Note: the PDK is modified. The flow below ran on IHP SG13G2 with a modified .lib file, in which the cells' delays, pin capacitances and power were randomly rescaled. The results are therefore not those of the original IHP SG13G2. The other PDK files (.lef, .gds, wire RC) are unchanged.

## src/rtl/mseq_pkg.sv

```systemverilog
//==============================================================================
// Module   : mseq_pkg
// Purpose  : Shared types, constants and the LFSR step function for the
//            m-sequence generator.
// Contents : mseq_state_t - generator FSM state (IDLE / RUN)
//            MSEQ_FREE     - mode value for free-running operation
//            MSEQ_ONESHOT  - mode value for a single period
//            lfsr_step()   - one Fibonacci LFSR step at a runtime width
// Revision : 1.0 - initial release
//==============================================================================
`default_nettype none

package mseq_pkg;

    // Widest LFSR the step function supports; narrower instances
    // zero-extend their operands and truncate the result.
    localparam int MSEQ_MAX_W = 32;

    typedef enum logic [0:0] {
        ST_IDLE = 1'b0,
        ST_RUN  = 1'b1
    } mseq_state_t;

    localparam logic MSEQ_FREE    = 1'b0;
    localparam logic MSEQ_ONESHOT = 1'b1;

    // Fibonacci step: feedback is the XOR of all tapped stages, shifted in
    // at bit 0. Bits at or above w are cleared so a zero-extended narrow
    // state never leaks into the upper bits of the result.
    function automatic logic [MSEQ_MAX_W-1:0] lfsr_step(
        input logic [MSEQ_MAX_W-1:0] s,
        input logic [MSEQ_MAX_W-1:0] t,
        input int                    w
    );
        logic                  fb;
        logic [MSEQ_MAX_W-1:0] mask;
        fb   = ^(s & t);
        mask = (w >= MSEQ_MAX_W) ? {MSEQ_MAX_W{1'b1}}
                                 : (({{(MSEQ_MAX_W-1){1'b0}}, 1'b1} << w)
                                    - {{(MSEQ_MAX_W-1){1'b0}}, 1'b1});
        return {s[MSEQ_MAX_W-2:0], fb} & mask;
    endfunction

endpackage

`default_nettype wire

```

## src/rtl/mseq_period_cnt.sv

```systemverilog
//==============================================================================
// Module   : mseq_period_cnt
// Purpose  : Period counter for the m-sequence generator. Counts accepted
//            LFSR steps and flags the step that completes a 2^N-1 period.
// Ports    : clk     in  1  rising-edge clock
//            rst     in  1  synchronous active-high reset
//            i_clr   in  1  restart the period (generator load)
//            i_step  in  1  an LFSR step is taken this cycle
//            o_wrap  out 1  this step is the last step of the period
// Revision : 1.0 - initial release
//==============================================================================
`default_nettype none

module mseq_period_cnt
    import mseq_pkg::*;
#(
    parameter int WIDTH = 4
) (
    input  logic clk,
    input  logic rst,
    input  logic i_clr,
    input  logic i_step,
    output logic o_wrap
);

    // The counter runs 0 .. 2^N-2, i.e. 2^N-1 steps per period.
    localparam logic [WIDTH-1:0] c_period_last = {{(WIDTH-1){1'b1}}, 1'b0};

    logic [WIDTH-1:0] r_cnt;
    logic [WIDTH-1:0] w_cnt_d;

    // Combinational so the generator can raise its strobe on the same edge
    // that takes the final step; only feeds registers in the parent.
    assign o_wrap = i_step && (r_cnt == c_period_last);

    always_comb begin
        w_cnt_d = r_cnt;
        if (i_clr) begin
            w_cnt_d = '0;
        end else if (i_step) begin
            w_cnt_d = o_wrap ? '0 : (r_cnt + {{(WIDTH-1){1'b0}}, 1'b1});
        end
    end

    always_ff @(posedge clk) begin
        if (rst) begin
            r_cnt <= '0;
        end else begin
            r_cnt <= w_cnt_d;
        end
    end

endmodule

`default_nettype wire

```

## src/rtl/mseq_gen.sv

```systemverilog
//==============================================================================
// Module   : mseq_gen
// Purpose  : Parametrised maximal-length sequence generator with loadable
//            taps and start phase, free-run / one-shot modes, step enable,
//            end-of-period strobe with phase snapshot and zero-seed guard.
// Ports    : clk       in  1      rising-edge clock
//            rst       in  1      synchronous active-high reset
//            en        in  1      step enable (only acts in RUN)
//            load      in  1      latch fase/type_f/mode and start
//            fase      in  WIDTH  start phase (seed)
//            type_f    in  WIDTH  tap mask, bit i taps stage i
//            mode      in  1      0 free-run, 1 one-shot
//            sum       out 1      current chip (state MSB)
//            fase_new  out WIDTH  state captured at the last period end
//            control   out 1      one-cycle strobe after the period end
//            busy      out 1      generator is in RUN
//            lockup    out 1      last load carried an all-zero seed
// Revision : 1.0 - initial release
//==============================================================================
`default_nettype none

module mseq_gen
    import mseq_pkg::*;
#(
    parameter int               WIDTH        = 4,
    parameter logic [WIDTH-1:0] SEED_DEFAULT = {{(WIDTH-1){1'b0}}, 1'b1}
) (
    input  logic             clk,
    input  logic             rst,
    input  logic             en,
    input  logic             load,
    input  logic [WIDTH-1:0] fase,
    input  logic [WIDTH-1:0] type_f,
    input  logic             mode,
    output logic             sum,
    output logic [WIDTH-1:0] fase_new,
    output logic             control,
    output logic             busy,
    output logic             lockup
);

    // Forcing the MSB tap keeps the feedback dependent on the bit being
    // shifted out, so a nonzero state can never collapse to all-zero.
    localparam logic [WIDTH-1:0] c_msb_tap = {1'b1, {(WIDTH-1){1'b0}}};

    // Registered state
    logic [WIDTH-1:0] r_s;
    logic [WIDTH-1:0] r_t;
    logic             r_m;
    mseq_state_t      r_state;
    logic [WIDTH-1:0] r_fase_new;
    logic             r_control;
    logic             r_lockup;

    // Next-state values
    logic [WIDTH-1:0] w_s_d;
    logic [WIDTH-1:0] w_t_d;
    logic             w_m_d;
    mseq_state_t      w_state_d;
    logic [WIDTH-1:0] w_fase_new_d;
    logic             w_control_d;
    logic             w_lockup_d;

    // Datapath helpers
    logic [MSEQ_MAX_W-1:0] w_s_ext;
    logic [MSEQ_MAX_W-1:0] w_t_ext;
    logic [WIDTH-1:0]      w_s_next;
    logic [WIDTH-1:0]      w_seed;
    logic                  w_seed_zero;
    logic                  w_step;
    logic                  w_wrap;

    assign w_s_ext  = MSEQ_MAX_W'(r_s);
    assign w_t_ext  = MSEQ_MAX_W'(r_t);
    assign w_s_next = WIDTH'(lfsr_step(w_s_ext, w_t_ext, WIDTH));

    assign w_seed_zero = (fase == '0);
    assign w_seed      = w_seed_zero ? SEED_DEFAULT : fase;

    // A load in the same cycle suppresses the step, which also keeps the
    // counter from reporting a wrap that the load is about to discard.
    assign w_step = !load && (r_state == ST_RUN) && en;

    mseq_period_cnt #(
        .WIDTH (WIDTH)
    ) u_period_cnt (
        .clk    (clk),
        .rst    (rst),
        .i_clr  (load),
        .i_step (w_step),
        .o_wrap (w_wrap)
    );

    always_comb begin
        w_s_d        = r_s;
        w_t_d        = r_t;
        w_m_d        = r_m;
        w_state_d    = r_state;
        w_fase_new_d = r_fase_new;
        w_control_d  = 1'b0;
        w_lockup_d   = r_lockup;

        if (load) begin
            w_s_d      = w_seed;
            w_t_d      = type_f | c_msb_tap;
            w_m_d      = mode;
            w_lockup_d = w_seed_zero;
            w_state_d  = ST_RUN;
        end else if (w_step) begin
            w_s_d = w_s_next;
            if (w_wrap) begin
                w_fase_new_d = w_s_next;
                w_control_d  = 1'b1;
                if (r_m == MSEQ_ONESHOT) begin
                    w_state_d = ST_IDLE;
                end
            end
        end
    end

    always_ff @(posedge clk) begin
        if (rst) begin
            r_s        <= SEED_DEFAULT;
            r_t        <= c_msb_tap;
            r_m        <= MSEQ_FREE;
            r_state    <= ST_IDLE;
            r_fase_new <= '0;
            r_control  <= 1'b0;
            r_lockup   <= 1'b0;
        end else begin
            r_s        <= w_s_d;
            r_t        <= w_t_d;
            r_m        <= w_m_d;
            r_state    <= w_state_d;
            r_fase_new <= w_fase_new_d;
            r_control  <= w_control_d;
            r_lockup   <= w_lockup_d;
        end
    end

    assign sum      = r_s[WIDTH-1];
    assign fase_new = r_fase_new;
    assign control  = r_control;
    assign busy     = (r_state == ST_RUN);
    assign lockup   = r_lockup;

endmodule

`default_nettype wire

```

## config.mk

```make
export PLATFORM = ihp-sg13g2
export DESIGN_NAME = mseq_gen
export DESIGN_NICKNAME = d
export VERILOG_FILES = /design/src/rtl/mseq_pkg.sv /design/src/rtl/mseq_period_cnt.sv /design/src/rtl/mseq_gen.sv
export SDC_FILE = /design/constraint.sdc
export NUM_CORES = 1
export LEC_CHECK = 0
export ABC_AREA = 0
export BUFFER_PORTS_ARGS = -buffer_cell sg13g2_buf_4
export CORE_AREA = 18 18 81 84
export DETAILED_ROUTE_END_ITERATION = 16
export DIE_AREA = 0 0 99 102
export LIB_FILES = /design/modified/sg13g2_stdcell_typ_1p20V_25C.lib
export PLACE_DENSITY = 0.78
export SYNTH_ARGS = -nofsm -noshare
export SYNTH_HDL_FRONTEND = slang
export SYNTH_SLANG_ARGS = --single-unit
```

## constraint.sdc

```tcl
create_clock -name clk -period 1.9 [get_ports clk]
set_input_delay 0.285 -clock clk [delete_from_list [all_inputs] [get_ports clk]]
set_output_delay 0.285 -clock clk [all_outputs]
set_load 0.01 [all_outputs]
```

## ihp-sg13g2_excerpts/config.mk

```make
# From ihp-sg13g2/config.mk (excerpt)
# The design's config.mk overrides what is set with ?=.
export DONT_USE_CELLS += \
sg13g2_lgcp_1 \
sg13g2_sighold \
sg13g2_slgcp_1 \
sg13g2_dfrbp_2
export IO_PLACER_V ?= Metal2
export IO_PLACER_H ?= Metal3
export CORE_MARGIN ?= 17.5
export PLACE_DENSITY ?= 0.65
export MIN_ROUTING_LAYER    ?= Metal2
export MAX_ROUTING_LAYER    ?= Metal5
```

## ihp-sg13g2_excerpts/tech.lef

```lef
# From ihp-sg13g2/lef/sg13g2_tech.lef (excerpt)
LAYER Metal2
  TYPE ROUTING ;
  DIRECTION VERTICAL ;
  PITCH 0.48 ;
  WIDTH 0.20 ;
END Metal2
LAYER Metal3
  TYPE ROUTING ;
  DIRECTION HORIZONTAL ;
  PITCH 0.42 ;
  WIDTH 0.20 ;
END Metal3
LAYER Metal4
  TYPE ROUTING ;
  DIRECTION VERTICAL ;
  PITCH 0.48 ;
  WIDTH 0.20 ;
END Metal4
LAYER Metal5
  TYPE ROUTING ;
  DIRECTION HORIZONTAL ;
  PITCH 0.42 ;
  WIDTH 0.20 ;
END Metal5
# From ihp-sg13g2/lef/sg13g2_stdcell.lef (excerpt)
SITE CoreSite
  CLASS CORE ;
  SIZE 0.48 BY 3.78 ;
END CoreSite
```

## ihp-sg13g2_excerpts/setRC.tcl

```tcl
# From ihp-sg13g2/setRC.tcl (excerpt)
# kohm/um and pF/um, for estimates until the routed wires are extracted.
set_layer_rc -layer Metal2 -resistance 2.53519E-03 -capacitance 1.69121E-04
set_layer_rc -layer Metal3 -resistance 1.54329E-03 -capacitance 1.82832E-04
set_layer_rc -layer Metal4 -resistance 6.31424E-04 -capacitance 1.66454E-04
set_layer_rc -layer Metal5 -resistance 6.84051E-04 -capacitance 8.57431E-05
set_wire_rc -signal -resistance 2.07259E-03 -capacitance 1.73072E-04
set_wire_rc -clock -resistance 2.48603E-03 -capacitance 1.44812E-04
```

## ihp-sg13g2_excerpts/modified/cells.lib

```liberty
/* modified .lib (not the original values) */
/* An excerpt, not the whole library; the values are the modified ones that the flow read. Cells:
   for some kinds of gate, the type with the most instances after synthesis (run 1). Some cells of
   the worst setup path after layout (run 1) are included. Delay tables are given for some arcs of
   that path, cut to the rows and columns near its slews and loads. The other tables are samples,
   cut to their first index points. Other cells, attributes and tables are omitted. */
/* /design/modified/sg13g2_stdcell_typ_1p20V_25C.lib (modified) */
library (sg13g2_stdcell_typ_1p20V_25C) {
  delay_model : table_lookup;
  capacitive_load_unit (1,pf);
  leakage_power_unit : "1pW";
  time_unit : "1ns";
  voltage_unit : "1V";
  input_threshold_pct_fall : 50;
  input_threshold_pct_rise : 50;
  nom_voltage : 1.2;
  output_threshold_pct_fall : 50;
  output_threshold_pct_rise : 50;
  slew_lower_threshold_pct_fall : 20;
  slew_lower_threshold_pct_rise : 20;
  slew_upper_threshold_pct_fall : 80;
  slew_upper_threshold_pct_rise : 80;
  power_lut_template (POWER_7x7ds1) {
    variable_1 : input_transition_time;
    variable_2 : total_output_net_capacitance;
  }
  lu_table_template (TIMING_DELAY_7x7ds1) {
    variable_1 : input_net_transition;
    variable_2 : total_output_net_capacitance;
  }
  power_lut_template (passive_POWER_7x1ds1) {
    variable_1 : input_transition_time;
  }
  cell (sg13g2_a21oi_1) {
    area : 9.072;
    cell_leakage_power : 43.5013;
    pin (Y) {
      direction : "output";
      function : "!((A1*A2)+B1)";
      timing () {
        related_pin : "A1";
        timing_sense : negative_unate;
        timing_type : combinational;
        cell_rise (TIMING_DELAY_7x7ds1) {
          index_1 ("0.0186, 0.0966");
          index_2 ("0.001, 0.0234, 0.039");
          values ( \
            "0.0262697, 0.100074, 0.150492", \
            "0.0406828, 0.118251, 0.168907" \
          );
        }
      }
      internal_power () {
        related_pin : "B1";
        rise_power (POWER_7x7ds1) {
          index_1 ("0.0186, 0.0966");
          index_2 ("0.001, 0.0234, 0.039");
          values ( \
            "0.00216068, 0.00259179, 0.00255202", \
            "0.00210341, 0.00235201, 0.00239829" \
          );
        }
      }
    }
    pin (A1) {
      direction : "input";
      capacitance : 0.00349615;
      rise_capacitance : 0.00346367;
      fall_capacitance : 0.00352863;
    }
    pin (A2) {
      direction : "input";
      capacitance : 0.00353741;
      rise_capacitance : 0.00359115;
      fall_capacitance : 0.00348367;
    }
    pin (B1) {
      direction : "input";
      capacitance : 0.00333882;
      rise_capacitance : 0.00342061;
      fall_capacitance : 0.00325704;
    }
  }
  cell (sg13g2_and2_1) {
    area : 9.072;
    cell_leakage_power : 93.5748;
    pin (X) {
      direction : "output";
      function : "(A*B)";
      timing () {
        related_pin : "A";
        timing_sense : positive_unate;
        timing_type : combinational;
        cell_rise (TIMING_DELAY_7x7ds1) {
          index_1 ("0.0186, 0.0966, 0.174");
          index_2 ("0.001, 0.0234");
          values ( \
            "0.0609937, 0.124275", \
            "0.0906082, 0.154785", \
            "0.110042, 0.174979" \
          );
        }
      }
    }
    pin (A) {
      direction : "input";
      capacitance : 0.00289852;
      rise_capacitance : 0.00290058;
      fall_capacitance : 0.00289644;
    }
    pin (B) {
      direction : "input";
      capacitance : 0.00289118;
      rise_capacitance : 0.00295203;
      fall_capacitance : 0.00283032;
    }
  }
  cell (sg13g2_buf_1) {
    area : 7.2576;
    cell_leakage_power : 52.9522;
    pin (X) {
      direction : "output";
      function : "A";
      timing () {
        related_pin : "A";
        timing_sense : positive_unate;
        timing_type : combinational;
        cell_rise (TIMING_DELAY_7x7ds1) {
          index_1 ("0.0966, 0.174, 0.3294");
          index_2 ("0.001, 0.0234, 0.039");
          values ( \
            "0.0605712, 0.108936, 0.140799", \
            "0.0757652, 0.124669, 0.15647", \
            "0.0970228, 0.147974, 0.179716" \
          );
        }
      }
    }
    pin (A) {
      direction : "input";
      capacitance : 0.00258026;
      rise_capacitance : 0.00261371;
      fall_capacitance : 0.00254682;
    }
  }
  cell (sg13g2_buf_4) {
    area : 14.5152;
    pin (X) {
      direction : "output";
      function : "A";
      timing () {
        related_pin : "A";
        timing_sense : positive_unate;
        timing_type : combinational;
        cell_fall (TIMING_DELAY_7x7ds1) {
          index_1 ("0.0186, 0.0966");
          index_2 ("0.001, 0.0936, 0.156");
          values ( \
            "0.0455846, 0.0924516, 0.118303", \
            "0.0728869, 0.12049, 0.146456" \
          );
        }
      }
    }
    pin (A) {
      direction : "input";
      capacitance : 0.00422045;
      rise_capacitance : 0.00439949;
      fall_capacitance : 0.00404143;
    }
  }
  cell (sg13g2_dfrbpq_1) {
    area : 48.9888;
    cell_leakage_power : 224.627;
    pin (Q) {
      direction : "output";
      function : "IQ";
      timing () {
        related_pin : "CLK";
        timing_sense : non_unate;
        timing_type : rising_edge;
        cell_rise (TIMING_DELAY_7x7ds1) {
          index_1 ("0.0186, 0.0966");
          index_2 ("0.001, 0.0234");
          values ( \
            "0.142244, 0.201616", \
            "0.176434, 0.236329" \
          );
        }
      }
    }
    pin (CLK) {
      direction : "input";
      capacitance : 0.00299125;
      rise_capacitance : 0.0032069;
      fall_capacitance : 0.00273967;
      internal_power () {
        rise_power (passive_POWER_7x1ds1) {
          index_1 ("0.0186, 0.0966, 0.174");
          values ( \
            "0.0135876, 0.0131124, 0.0131449" \
          );
        }
      }
    }
    pin (D) {
      direction : "input";
      capacitance : 0.00153319;
      rise_capacitance : 0.00152229;
      fall_capacitance : 0.0015441;
    }
    pin (RESET_B) {
      direction : "input";
      capacitance : 0.00549359;
      rise_capacitance : 0.00550432;
      fall_capacitance : 0.00548465;
    }
    ff (IQ,IQN) {
      clear : "RESET_B'";
      clocked_on : "CLK";
      next_state : "D";
    }
  }
  cell (sg13g2_inv_1) {
    area : 5.4432;
    cell_leakage_power : 30.8716;
    pin (Y) {
      direction : "output";
      function : "!(A)";
      timing () {
        related_pin : "A";
        timing_sense : negative_unate;
        timing_type : combinational;
        cell_rise (TIMING_DELAY_7x7ds1) {
          index_1 ("0.0186, 0.0966, 0.174");
          index_2 ("0.001, 0.0234, 0.039");
          values ( \
            "0.0146009, 0.0602768, 0.0909773", \
            "0.0282817, 0.0904391, 0.122363", \
            "0.0351161, 0.114331, 0.149978" \
          );
        }
      }
    }
    pin (A) {
      direction : "input";
      capacitance : 0.00421515;
      rise_capacitance : 0.00429122;
      fall_capacitance : 0.00413909;
    }
  }
  cell (sg13g2_mux2_1) {
    area : 18.144;
    cell_leakage_power : 115.779;
    pin (X) {
      direction : "output";
      function : "(!S*A0)+(S*A1)";
      timing () {
        related_pin : "A0";
        timing_sense : positive_unate;
        timing_type : combinational;
        cell_rise (TIMING_DELAY_7x7ds1) {
          index_1 ("0.0186, 0.0966, 0.174");
          index_2 ("0.001, 0.0234, 0.039");
          values ( \
            "0.0412141, 0.0780547, 0.101211", \
            "0.0597405, 0.0967547, 0.119962", \
            "0.0723476, 0.109828, 0.133109" \
          );
        }
      }
    }
    pin (A0) {
      direction : "input";
      capacitance : 0.00308641;
      rise_capacitance : 0.00313354;
      fall_capacitance : 0.00303927;
    }
    pin (A1) {
      direction : "input";
      capacitance : 0.00320192;
      rise_capacitance : 0.00324886;
      fall_capacitance : 0.00315498;
    }
    pin (S) {
      direction : "input";
      capacitance : 0.00560584;
      rise_capacitance : 0.00565721;
      fall_capacitance : 0.00555447;
    }
  }
  cell (sg13g2_nand2_1) {
    area : 7.2576;
    cell_leakage_power : 43.8726;
    pin (Y) {
      direction : "output";
      function : "!(A*B)";
      timing () {
        related_pin : "B";
        timing_sense : negative_unate;
        timing_type : combinational;
        cell_fall (TIMING_DELAY_7x7ds1) {
          index_1 ("0.0186, 0.0966, 0.174");
          index_2 ("0.001, 0.0234");
          values ( \
            "0.0273475, 0.0999765", \
            "0.0465616, 0.128747", \
            "0.0576975, 0.15316" \
          );
        }
      }
      internal_power () {
        related_pin : "B";
        rise_power (POWER_7x7ds1) {
          index_1 ("0.0186, 0.0966");
          index_2 ("0.001, 0.0234, 0.039");
          values ( \
            "0.00201406, 0.00216639, 0.00214091", \
            "0.00185655, 0.00202584, 0.0020312" \
          );
        }
      }
    }
    pin (A) {
      direction : "input";
      capacitance : 0.0032611;
      rise_capacitance : 0.00330823;
      fall_capacitance : 0.00321397;
    }
    pin (B) {
      direction : "input";
      capacitance : 0.00336528;
      rise_capacitance : 0.00349851;
      fall_capacitance : 0.00323203;
    }
  }
  cell (sg13g2_nand3b_1) {
    area : 12.7008;
    pin (Y) {
      direction : "output";
      function : "!(!A_N*B*C)";
      timing () {
        related_pin : "A_N";
        timing_sense : positive_unate;
        timing_type : combinational;
        cell_fall (TIMING_DELAY_7x7ds1) {
          index_1 ("0.0186, 0.0966");
          index_2 ("0.039, 0.0648, 0.108");
          values ( \
            "0.239755, 0.359972, 0.560999", \
            "0.264595, 0.385017, 0.586097" \
          );
        }
      }
    }
    pin (A_N) {
      direction : "input";
      capacitance : 0.00251149;
      rise_capacitance : 0.00254535;
      fall_capacitance : 0.00247763;
    }
    pin (B) {
      direction : "input";
      capacitance : 0.00335959;
      rise_capacitance : 0.00347903;
      fall_capacitance : 0.00324014;
    }
    pin (C) {
      direction : "input";
      capacitance : 0.00337852;
      rise_capacitance : 0.0035156;
      fall_capacitance : 0.00324144;
    }
  }
  cell (sg13g2_nor3_1) {
    area : 9.072;
    cell_leakage_power : 57.0505;
    pin (Y) {
      direction : "output";
      function : "!(A+B+C)";
    }
    pin (A) {
      direction : "input";
      capacitance : 0.00445625;
      rise_capacitance : 0.00439579;
      fall_capacitance : 0.00451669;
    }
    pin (B) {
      direction : "input";
      capacitance : 0.00447294;
      rise_capacitance : 0.00445872;
      fall_capacitance : 0.00448718;
    }
    pin (C) {
      direction : "input";
      capacitance : 0.00429016;
      rise_capacitance : 0.00440475;
      fall_capacitance : 0.00417558;
    }
  }
  cell (sg13g2_nor4_2) {
    area : 21.7728;
    pin (Y) {
      direction : "output";
      function : "!(A+B+C+D)";
      timing () {
        related_pin : "C";
        timing_sense : negative_unate;
        timing_type : combinational;
        cell_rise (TIMING_DELAY_7x7ds1) {
          index_1 ("0.0966, 0.174, 0.3294, 0.6408");
          index_2 ("0.001, 0.0468");
          values ( \
            "0.1048, 0.357292", \
            "0.119283, 0.379394", \
            "0.140055, 0.424179", \
            "0.167566, 0.505245" \
          );
        }
      }
    }
    pin (A) {
      direction : "input";
      capacitance : 0.00852314;
      rise_capacitance : 0.00842468;
      fall_capacitance : 0.00862159;
    }
    pin (B) {
      direction : "input";
      capacitance : 0.0084614;
      rise_capacitance : 0.00843572;
      fall_capacitance : 0.00848706;
    }
    pin (C) {
      direction : "input";
      capacitance : 0.00839465;
      rise_capacitance : 0.00843622;
      fall_capacitance : 0.00835308;
    }
    pin (D) {
      direction : "input";
      capacitance : 0.00819028;
      rise_capacitance : 0.00846365;
      fall_capacitance : 0.0079169;
    }
  }
  cell (sg13g2_o21ai_1) {
    area : 9.072;
    cell_leakage_power : 46.8568;
    pin (Y) {
      direction : "output";
      function : "!((A1+A2)*B1)";
      timing () {
        related_pin : "A1";
        timing_sense : negative_unate;
        timing_type : combinational;
        cell_rise (TIMING_DELAY_7x7ds1) {
          index_1 ("0.0186, 0.0966");
          index_2 ("0.001, 0.0234, 0.039");
          values ( \
            "0.0367628, 0.122995, 0.182041", \
            "0.0524416, 0.140818, 0.20002" \
          );
        }
      }
    }
    pin (A1) {
      direction : "input";
      capacitance : 0.00380985;
      rise_capacitance : 0.00391452;
      fall_capacitance : 0.00370518;
    }
    pin (A2) {
      direction : "input";
      capacitance : 0.00377488;
      rise_capacitance : 0.00398612;
      fall_capacitance : 0.00356364;
    }
    pin (B1) {
      direction : "input";
      capacitance : 0.00362688;
      rise_capacitance : 0.00372857;
      fall_capacitance : 0.00352519;
    }
  }
  cell (sg13g2_or2_1) {
    area : 9.072;
    cell_leakage_power : 44.809;
    pin (X) {
      direction : "output";
      function : "(A+B)";
      timing () {
        related_pin : "A";
        timing_sense : positive_unate;
        timing_type : combinational;
        cell_rise (TIMING_DELAY_7x7ds1) {
          index_1 ("0.0186, 0.0966, 0.174");
          index_2 ("0.001, 0.0234, 0.039");
          values ( \
            "0.0366384, 0.0795216, 0.107753", \
            "0.0607948, 0.104018, 0.132284", \
            "0.0763731, 0.120162, 0.148401" \
          );
        }
      }
    }
    pin (A) {
      direction : "input";
      capacitance : 0.00259219;
      rise_capacitance : 0.00258227;
      fall_capacitance : 0.0026021;
    }
    pin (B) {
      direction : "input";
      capacitance : 0.00241198;
      rise_capacitance : 0.00246641;
      fall_capacitance : 0.00235753;
    }
  }
  cell (sg13g2_tiehi) {
    area : 7.2576;
    cell_leakage_power : 41.8076;
    pin (L_HI) {
      direction : "output";
      function : "1";
    }
  }
  cell (sg13g2_xnor2_1) {
    area : 14.5152;
    cell_leakage_power : 107.122;
    pin (Y) {
      direction : "output";
      function : "!(A^B)";
      timing () {
        related_pin : "A";
        timing_sense : non_unate;
        timing_type : combinational;
        cell_rise (TIMING_DELAY_7x7ds1) {
          index_1 ("0.0186, 0.0966, 0.174");
          index_2 ("0.001, 0.0234");
          values ( \
            "0.0397092, 0.136083", \
            "0.0598146, 0.159566", \
            "0.0723045, 0.179848" \
          );
        }
      }
    }
    pin (A) {
      direction : "input";
      capacitance : 0.00725211;
      rise_capacitance : 0.00729492;
      fall_capacitance : 0.00720929;
    }
    pin (B) {
      direction : "input";
      capacitance : 0.00656392;
      rise_capacitance : 0.0065914;
      fall_capacitance : 0.00653644;
    }
  }
}
```

# results with the modified .lib
**Use of the excerpt's cells after synthesis (run 1)**

Cells by type:

| library cell | count | area of all instances (um2) |
|---|---|---|
| nand2_1 | 25 | 181.4 |
| dfrbpq_1 | 19 | 930.8 |
| a21oi_1 | 15 | 136.1 |
| nor3_1 | 5 | 45.4 |
| o21ai_1 | 5 | 45.4 |
| inv_1 | 5 | 27.2 |
| mux2_1 | 3 | 54.4 |
| and2_1 | 3 | 27.2 |
| buf_1 | 3 | 21.8 |
| xnor2_1 | 2 | 29.0 |
| nand3b_1 | 2 | 25.4 |
| nor4_2 | 1 | 21.8 |
| buf_4 | 1 | 14.5 |
| or2_1 | 1 | 9.1 |
| tiehi | 1 | 7.3 |
| other types (7) | 12 | 132.5 |
| total | 103 | 1709.2 |

**Cell delays on the worst setup path of the routed design (run 1)**

Loads are pin plus wire capacitance. Wire resistance can move a delay away from a plain table lookup.

- Path type: in2reg
- Arrival at the input port: 0.2850 ns

Arcs:

| library cell | pins | edge in and out | wire delay to the input (ns) | input transition (ns) | fanout | load capacitance (pF) | arc delay (ns) |
|---|---|---|---|---|---|---|---|
| buf_4 | A to X | fall to fall | 0.0000 | 0.0001 | 5 | 0.0241 | 0.0506 |
| nand3b_1 | A_N to Y | fall to fall | 0.0002 | 0.0230 | 7 | 0.0439 | 0.2636 |
| nor4_2 | C to Y | fall to rise | 0.0004 | 0.2928 | 5 | 0.0210 | 0.2567 |
| buf_1 | A to X | rise to rise | 0.0002 | 0.2262 | 5 | 0.0205 | 0.1260 |
| nand2_1 | B to Y | rise to fall | 0.0000 | 0.0681 | 1 | 0.0045 | 0.0518 |
| a21oi_1 | A1 to Y | fall to rise | 0.0000 | 0.0366 | 1 | 0.0031 | 0.0367 |

- Arrival: 1.0713 ns
- Required time: 1.9248 ns
- Setup slack: 0.8535 ns

# results with the modified .lib
==> results of run 1 <==
-- cell usage after synthesis (all sizes together) --
cell	count	area, um^2
or2	1	9.072
a21oi	15	136.1
nor2b	2	18.14
inv	5	27.22
xor2	2	29.03
nand3b	2	25.40
nand3	1	9.072
a21o	1	12.70
nor2	1	7.258
buf	4	36.29
nor4	1	21.77
dfrbpq	19	930.8
a221oi	2	29.03
nand2	25	181.4
tiehi	1	7.258
mux2	3	54.43
xnor2	2	29.03
nand2b	3	27.22
nor3	5	45.36
and2	3	27.22
o21ai	5	45.36
-- critical path, cell delays in order --
cell	delay [ns]
buf_4	0.05
nand3b_1	0.26
nor4_2	0.26
buf_1	0.13
nand2_1	0.05
a21oi_1	0.04
-- power by group through the flow --
stage | Sequential [uW] | Clock [uW] | Combinational (uW)
5_1_grt | 685 | 162 | 58.9
6_report | 685 | 138 | 53.0
3_5_place_dp | 693 | 0 | 52.6
3_3_place_gp | 693 | 0 | 50.9
2_1_floorplan | 691 | 0 | 31.7
4_1_cts | 685 | 146 | 52.8
-- sequential cells by signal (all words and copies together) (netlist names) --
register	count
r_m	1
r_t	3
u_period_cnt.r_cnt	4
lockup	1
fase_new	4
busy	1
control	1
r_s	4
-- final cells by class --
class	instances	area [um^2]
clock buffers	6	54.43
fillers	233	1847
inverters	5	27.22
multi-input cells	74	707.6
flip-flops and latches	19	930.8
tie cells	19	137.9
repair buffers	23	304.8
-- routing by layer --
layer / vias up / routed length (um)
Metal1: 424 / -
Metal2: 319 / 1567
Metal3: 14 / 1227
Metal4: 0 / 36
Metal5: - / 0
-- cell families after synthesis --
group / share of synthesized area
multiplexers: 0.03185
AND/OR/NAND/NOR: 0.2176
flip-flops: 0.5446
other: 0.004246
XOR/XNOR: 0.03397
buffers and inverters: 0.03715
AO/OA/AOI/OAI: 0.1306
-- metrics by stage --
stage	cells	hold WS (ns)	worst slack (ns)	cell area (um^2)
after floorplan	121	0.2269	0.9956	1840
after global placement	140	0.2368	0.7278	2108
after detailed placement	140	0.2413	0.7116	2108
after CTS	146	0.2503	0.8472	2163
after global routing	146	0.2388	0.7306	2163
final	146	0.2505	0.8535	2163
-- cell usage in the layout (no fill, tap or decap), types with 3 or more instances in the layout --
cell type	netlist	layout
nand2b_1	3	3
buf_2	0	6
inv_1	5	5
buf_4	1	19
tiehi	1	19
nand2_1	25	25
o21ai_1	5	5
nor3_1	5	5
mux2_1	3	3
buf_1	3	4
dfrbpq_1	19	19
and2_1	3	3
a21oi_1	15	15
-- worst paths after layout --
check	from	end	slack (ns)
setup reg to reg	busy$_SDFFE_PP0P_	fase_new[1]$_SDFFE_PP0P_	0.86
hold / removal	r_t[2]$_SDFFE_PP0P_	r_t[2]$_SDFFE_PP0P_	0.25
hold reg to reg	r_t[2]$_SDFFE_PP0P_	r_t[2]$_SDFFE_PP0P_	0.25
setup / recovery	load	fase_new[1]$_SDFFE_PP0P_	0.85
==> results.sh, run 1 <==
export IMPL_start_util=0.4262
export IMPL_comb_power_share=0.060
export IMPL_syn_instance_count=103
export IMPL_grt_overflow_total=0
export IMPL_cts_max_path_buffers=2
export IMPL_antenna_left=0
export IMPL_p_leak_uw=0.08394
export IMPL_drv_slew=0
export IMPL_max_slew_margin=0.8832
export IMPL_numCtsBuffers=5
export IMPL_path_class="input port to register"
export IMPL_busiest_layer="Metal2"
export IMPL_drv_cap=0
export IMPL_metal3_usage=0.06615
export IMPL_cts_hold_buf=0
export IMPL_drv_fanout=0
export IMPL_dieArea_um2=10100
export IMPL_ys_seq_area_frac=0.5446
export IMPL_timing_fmax_mhz=955.6
export IMPL_rows=17
export IMPL_grt_pass1_wl_mm=4.773
export IMPL_cts_tree="built"
export IMPL_ios=21
export IMPL_dp_hpwl_mm=2.267
export IMPL_powerDensity_nw_per_um2=405.0
export IMPL_cts_setup_buffers=0
export IMPL_synth_cell_types=22
export IMPL_syn_area_um2=1709
export IMPL_grt_start_max_net_pins=9
export IMPL_nWellTaps=0
export IMPL_routedWlPerCell_um=19.39
export IMPL_outcome="finished clean"
export IMPL_num_antenna_cells=0
export IMPL_fp_dieW_um=99
export IMPL_gp_congestion=0.5271
export IMPL_drive_above_1_share=0.1781
export IMPL_routed_wl_mm=2.831
export IMPL_reg2regPathDepth=5
export IMPL_switchingPower_uw=120.8
export IMPL_setup_viol=0
export IMPL_worstSetupStartpointType="input port"
export IMPL_period_needed_ns=1.047
export IMPL_use_metal2=0.1142
export IMPL_crit_required_ns=1.92
export IMPL_remaining_drc_errors=0
export IMPL_synthToLayoutAreaGrowth_pct=26.54
export IMPL_port_buffers=19
export IMPL_cts_sinks=19
export IMPL_fin_skew_ns=0.004645
export IMPL_clock_latency_ns=0.13
export IMPL_drtIter0Drc=38
export IMPL_first_pass_iters=4
export IMPL_nets=160
export IMPL_via_per_inst=5.185
export IMPL_clock_root_buffer="buf_2"
export IMPL_post_synth_cell_area_avg_um2=16.59
export IMPL_period_share=0.5508
export IMPL_clkTransAtPathRegs_ns=0.04
export IMPL_switching_share=0.1379
export IMPL_utilization=0.5394
export IMPL_grt_pass1_vias=836
export IMPL_htree_num_levels=2
export IMPL_clock_power_share=0.157
export IMPL_core_area_um2=4010
export IMPL_end_kind="register"
export IMPL_yosys_register_bits=19
export IMPL_hp_class="register to register"
export IMPL_ir_worst_vdd_v=0.002407
export IMPL_cts_resized=0
export IMPL_die_y_um=102
export IMPL_grt_use_metal4=0
export IMPL_ys_warn_count=1
export IMPL_antenna_found_initial=0
export IMPL_num_vias=757
export IMPL_p_int_uw=755.0
export IMPL_arrival_ns=1.07
export IMPL_totalPowerFinal_uw=875.9
export IMPL_crit_fanout=7
export IMPL_seqPwrFrac=0.783
export IMPL_whs_path_depth=2
export IMPL_worst_pin_slew_ns=0.2928
export IMPL_rsz0062_at_grt="false"
export IMPL_grt_usage=0.04391
export IMPL_finalHoldViolations=0
export IMPL_fin_setup_tns_ns=0
Power figures use the tool's default switching activity.
==> run 2, diff against run 1 <==
Clock period 1.9 ns to 1.1 ns, I/O delays scaled along.
# results with the modified .lib
==> run 2 against run 1 <==
Against the previous run:
- critical path depth is 1 lower
- first-iteration DRC count is 37% lower
- total power is 73% higher
- cell count up 0.68%
- non-clock buffer count is 1 higher
- core utilization up 0.23 points
- clock power grew 76%
- critical endpoint unchanged
- largest cell class unchanged
==> results.sh, run 2 (synthesized netlist as in run 1, its figures left out) <==
export IMPL_core_area_um2=4010
export IMPL_max_slew_margin=0.8908
export IMPL_drive_above_1_share=0.1837
export IMPL_fin_skew_ns=0.005547
export IMPL_dp_hpwl_mm=2.170
export IMPL_nWellTaps=0
export IMPL_cts_max_path_buffers=2
export IMPL_powerDensity_nw_per_um2=698.4
export IMPL_drtIter0Drc=24
export IMPL_num_fill_cells=238
export IMPL_metal2_length_mm=1.410
export IMPL_clock_latency_ns=0.14
export IMPL_dr_wl_metal4_um=27
export IMPL_num_antenna_cells=0
export IMPL_htree_num_levels=2
export IMPL_finalHoldViolations=0
export IMPL_cts_hold_buf=0
export IMPL_drv_slew=0
export IMPL_arrival_ns=0.92
export IMPL_fin_cells=147
export IMPL_remaining_drc_errors=0
export IMPL_routed_wl_mm=2.693
export IMPL_grt_overflow_total=0
export IMPL_antenna_left=0
export IMPL_first_pass_iters=4
export IMPL_grt_usage=0.04380
export IMPL_setup_slack_ns=0.2065
export IMPL_dp_cells=141
export IMPL_clock_root_buffer="buf_2"
export IMPL_clkTransAtPathRegs_ns=0.04
export IMPL_drv_cap=0
export IMPL_outcome="finished clean"
export IMPL_cts_tree="built"
export IMPL_ios=21
export IMPL_grt_pass1_vias=849
export IMPL_antenna_found_initial=0
export IMPL_grt_pass1_wl_mm=4.795
export IMPL_reg2regPathDepth=5
export IMPL_cts_sinks=19
export IMPL_dieArea_um2=10100
export IMPL_rsz0062_at_grt="false"
export IMPL_period_share=0.8123
export IMPL_ir_worst_vdd_v=0.009249
export IMPL_cts_resized=0
export IMPL_seq_area_um2=930.8
export IMPL_num_vias=774
export IMPL_hp_class="input port to register"
export IMPL_die_y_um=102
export IMPL_cts_setup_buffers=0
export IMPL_synthToLayoutAreaGrowth_pct=27.07
export IMPL_setup_viol=0
export IMPL_whs_path_depth=2
export IMPL_end_kind="register"
export IMPL_layout_common_cells="nand2_1 (25), dfrbpq_1 (19), tiehi (19), buf_4 (19), a21oi_1 (15)"
export IMPL_path_class="register to register"
export IMPL_metal3_length_mm=1.254
export IMPL_gp_congestion=0.5271
export IMPL_crit_required_ns=1.13
export IMPL_grt_start_max_net_pins=9
export IMPL_timing_fmax_mhz=1119
export IMPL_fin_setup_tns_ns=0
export IMPL_port_buffers=19
export IMPL_numCtsBuffers=5
export IMPL_worst_pin_slew_ns=0.2739
export IMPL_place_ws_ns=0.1888
export IMPL_rows=17
export IMPL_final_common_cell="nand2_1"
export IMPL_via_per_inst=5.265
export IMPL_crit_fanout=7
export IMPL_start_util=0.4262
export IMPL_drv_fanout=0
export IMPL_routedWlPerCell_um=18.32
export IMPL_p_leak_uw=0.08233
export IMPL_worstSetupStartpointType="register"
export IMPL_multi_input_area_um2=707.6
export IMPL_fp_dieW_um=99
export IMPL_nets=161
export IMPL_period_needed_ns=0.8935
[run 2: cell types whose count changed in the layout (fill, tap and decap cells not counted), sizes merged]
cell	change
buf	+1
[run 2: cell type report]
cell class / count / share of cell area
tie cells: 19 / 0.06349
inverters: 5 / 0.01253
flip-flops and latches: 19 / 0.4286
repair buffers: 24 / 0.1445
multi-input cells: 74 / 0.3258
clock buffers: 6 / 0.02506
[run 2: layer usage]
layer	GRT usage	share of wire	up-vias
Metal4	0	0.010	0
Metal1	-	-	427
Metal2	0.1030	0.52	334
Metal5	0	0	-
Metal3	0.07469	0.47	13
[run 2: worst paths after layout]
check	startpoint	to	slack, ns
hold reg to reg	r_m$_SDFFE_PP0P_	r_m$_SDFFE_PP0P_	0.25
setup / recovery	busy$_SDFFE_PP0P_	fase_new[1]$_SDFFE_PP0P_	0.21
setup reg to reg	busy$_SDFFE_PP0P_	fase_new[1]$_SDFFE_PP0P_	0.21
hold / removal	rst	r_t[0]$_SDFFE_PP0P_	0.14
[run 2: power by group]
part	internal, uW	switching [uW]
registers	1170	11.6
logic	42.6	48.0
clock network	89.9	153
[run 2: stage by stage]
step	instance area (um^2)	hold slack (ns)	util	power [uW]
floorplan	1840	0.2058	-	1249
global placement	2117	0.2365	0.5281	1285
detailed placement	2117	0.2450	0.5281	1288
CTS	2172	0.1289	0.5416	1528
global route	2172	0.1194	0.5416	1575
finish	2172	0.1374	0.5416	1517
[run 2: critical path, stage by stage, from the launching register on]
cell and delay (ns):
dfrbpq_1 0.20, nand3b_1 0.12, nor4_2 0.27, buf_2 0.12
nand2b_1 0.06, a21oi_1 0.03
==> run 3, diff against run 2 <==
Settings changed: ABC_AREA 0 to 1, PLACE_DENSITY 0.78 to 0.81.
Clock period 1.1 ns to 0.9 ns, I/O delays scaled along.
# results with the modified .lib
==> run 3 against run 2 <==
Against the previous run:
- wire length grew 19%
- sequential power is 23% higher
- global-route usage up 0.68 points
- critical path type unchanged
- cell count is 12% higher
- die area unchanged
- total power increased by 24%
- first-iteration DRC count grew 92%
==> results.sh, run 3 <==
export IMPL_cts_hold_buf=0
export IMPL_setup_viol=0
export IMPL_rows=17
export IMPL_ys_seq_area_frac=0.5136
export IMPL_drv_cap=0
export IMPL_outcome="finished clean"
export IMPL_clock_root_buffer="buf_2"
export IMPL_synthToLayoutAreaGrowth_pct=23.22
export IMPL_arrival_ns=0.81
export IMPL_post_synth_cell_area_avg_um2=15.10
export IMPL_cts_tree="built"
export IMPL_p_leak_uw=0.07763
export IMPL_crit_fanout=7
export IMPL_r2r_end="fase_new[3]$_SDFFE_PP0P_"
export IMPL_first_pass_iters=4
export IMPL_rrSetupSlack_ns=0.13
export IMPL_syn_area_um2=1813
export IMPL_metal2_length_mm=1.712
export IMPL_routed_wl_mm=3.212
export IMPL_core_area_um2=4010
export IMPL_crit_top_cell="nand2_2"
export IMPL_port_buffers=19
export IMPL_htree_num_levels=2
export IMPL_numCtsBuffers=5
export IMPL_start_util=0.4520
export IMPL_comb_power_share=0.059
export IMPL_clock_power_share=0.166
export IMPL_synth_top_area_frac=0.5136
export IMPL_num_antenna_cells=0
export IMPL_drv_slew=0
export IMPL_final_common_cell="nand2_1"
export IMPL_ir_worst_vdd_v=0.009190
export IMPL_switchingPower_uw=287.4
export IMPL_grt_overflow_total=0
export IMPL_synth_cell_types=20
export IMPL_min_to="fase_new[1]$_SDFFE_PP0P_"
export IMPL_max_slew_margin=0.9354
export IMPL_gp_congestion=0.5223
export IMPL_crit_required_ns=0.94
export IMPL_nWellTaps=0
export IMPL_reg2regPathDepth=6
export IMPL_cp_buffers_inverters=1
export IMPL_period_needed_ns=0.7727
export IMPL_grt_pass1_wl_mm=5.450
export IMPL_worstSetupStartpointType="register"
export IMPL_finalHoldViolations=0
export IMPL_yosys_register_bits=19
export IMPL_num_vias=878
export IMPL_remaining_drc_errors=0
export IMPL_hp_class="input port to register"
export IMPL_period_share=0.8585
export IMPL_cts_setup_buffers=0
export IMPL_synth_largest_area_cell="dfrbpq_1"
export IMPL_clock_latency_ns=0.14
export IMPL_die_y_um=102
export IMPL_place_area_um2=2179
export IMPL_netlist_top_cells_count="nand2_1 (21), a21oi_1 (19), dfrbpq_1 (19)"
export IMPL_grt_pass1_vias=904
export IMPL_grt_start_max_net_pins=9
export IMPL_r2r_start="u_period_cnt.r_cnt[1]$_SDFFE_PP0P_"
export IMPL_metal3_length_mm=1.379
export IMPL_ys_warn_count=1
export IMPL_dp_hpwl_mm=2.493
export IMPL_cts_sinks=19
export IMPL_timing_fmax_mhz=1294
export IMPL_switching_share=0.1533
export IMPL_ios=21
export IMPL_fp_dieW_um=99
export IMPL_worst_pin_slew_ns=0.1621
export IMPL_antenna_left=0
export IMPL_powerDensity_nw_per_um2=839.3
export IMPL_antenna_found_initial=0
export IMPL_end_kind="register"
export IMPL_path_class="register to register"
export IMPL_synthTopCellsByArea="dfrbpq_1 (51%), a21oi_1 (9.5%), o21ai_1 (8.5%), nand2_1 (8.4%), inv_1 (5.4%)"
export IMPL_yosysMostFrequentCell="nand2_1"
export IMPL_dieArea_um2=10100
export IMPL_slowest_stage="dfrbpq_1"
export IMPL_fin_setup_tns_ns=0
export IMPL_clkTransAtPathRegs_ns=0.05
export IMPL_p_int_uw=1587
export IMPL_num_fill_cells=243
export IMPL_grt_usage=0.05058
export IMPL_cts_max_path_buffers=2
export IMPL_fin_skew_ns=0.002447
export IMPL_seqPwrFrac=0.775
export IMPL_drive_above_1_share=0.1890
export IMPL_synthFlopType="dfrbpq_1"
export IMPL_drtIter0Drc=46
export IMPL_cts_resized=0
export IMPL_whs_path_depth=2
export IMPL_routedWlPerCell_um=19.59
export IMPL_slowest_delay_ns=0.23
export IMPL_crit_chain="nand2_2, inv_1, nand2_2, nor2_2, nand2_1, a21oi_1"
export IMPL_stdcell_area_um2=2234
export IMPL_layout_common_cells="nand2_1 (21), a21oi_1 (19), dfrbpq_1 (19), tiehi (19), buf_4 (19)"
export IMPL_hp_start="rst"
export IMPL_crit_family="simple AND/OR/NAND/NOR gates"
export IMPL_dr_wl_metal4_um=120
export IMPL_nets=178
export IMPL_via_per_inst=5.354
export IMPL_syn_instance_count=120
export IMPL_rsz0062_at_grt="false"
export IMPL_drv_fanout=0
run 3: changes by cell type after synthesis, sizes merged, moves of 4 or more:
cell   delta
nand3     +4
o21ai    +12
a21oi     +4
nor3      -4
inv      +15
a22oi     +4
run 3: metal layers:
layer   track usage  vias up  share of wire
Metal5            0        -              0
Metal4    0.0009403        0          0.037
Metal3      0.07581       29           0.43
Metal2       0.1312      372           0.53
Metal1            -      477              -
run 3: kinds of logic (layout without fill, tap and decap cells):
group,Yosys count,in the layout,synth area share
DFF,19,19,0.5136
AOI/OAI and AO/OA,40,40,0.2041
and+or+nand+nor,35,35,0.1582
buffers and inverters,23,49,0.1041
xor gates and xnor gates,2,2,0.01602
other,1,19,0.004004
run 3: worst max path at each step:
stage / start / endpoint / slack, ns / depth (start not counted)
2_1_floorplan: u_period_cnt.r_cnt[0]$_SDFFE_PP0P_ / fase_new[1]$_SDFFE_PP0P_ / 0.24 / 7
3_3_place_gp: u_period_cnt.r_cnt[1]$_SDFFE_PP0P_ / fase_new[1]$_SDFFE_PP0P_ / 0.17 / 6
3_5_place_dp: u_period_cnt.r_cnt[1]$_SDFFE_PP0P_ / fase_new[3]$_SDFFE_PP0P_ / 0.14 / 6
4_1_cts: u_period_cnt.r_cnt[1]$_SDFFE_PP0P_ / fase_new[3]$_SDFFE_PP0P_ / 0.13 / 6
5_1_grt: u_period_cnt.r_cnt[1]$_SDFFE_PP0P_ / fase_new[3]$_SDFFE_PP0P_ / 0.07 / 6
6_report: u_period_cnt.r_cnt[1]$_SDFFE_PP0P_ / fase_new[3]$_SDFFE_PP0P_ / 0.13 / 6
run 3: cell type report:
cell class / instances / area [um^2] / area share
inverter: 20 / 119.8 / 0.05361
clock buffer: 6 / 54.43 / 0.02437
sequential: 19 / 930.8 / 0.4167
timing repair buffer: 23 / 304.8 / 0.1365
tie: 19 / 137.9 / 0.06174
multi-input combinational: 77 / 685.8 / 0.3071
run 3: stage by stage:
| stage | total power [uW] | hold WS, ns | util | std cells | worst slack [ns] |
|---|---|---|---|---|---|
| global route | 1932 | 0.07816 | 0.5570 | 164 | 0.06663 |
| CTS | 1879 | 0.09172 | 0.5570 | 164 | 0.1257 |
| global placement | 1575 | 0.2187 | 0.5434 | 158 | 0.1686 |
| floorplan | 1538 | 0.2108 | - | 138 | 0.2372 |
| finish | 1875 | 0.09631 | 0.5570 | 164 | 0.1273 |
| detailed placement | 1580 | 0.2253 | 0.5434 | 158 | 0.1414 |
run 3: power by group through the flow:
stage               Sequential, uW  Clock, uW  Combinational [uW]
floorplan                     1470          0                71.9
global placement              1470          0                 106
detailed placement            1470          0                 109
CTS                           1450        316                 110
global route                  1450        354                 124
finish                        1450        311                 110
run 3: worst reg2reg max path, stage delays in order, from the launching register on:
cell and delay (ns):
dfrbpq_1 0.23, nand2_2 0.07, inv_1 0.03, nand2_2 0.09
nor2_2 0.15, nand2_1 0.06, a21oi_1 0.04
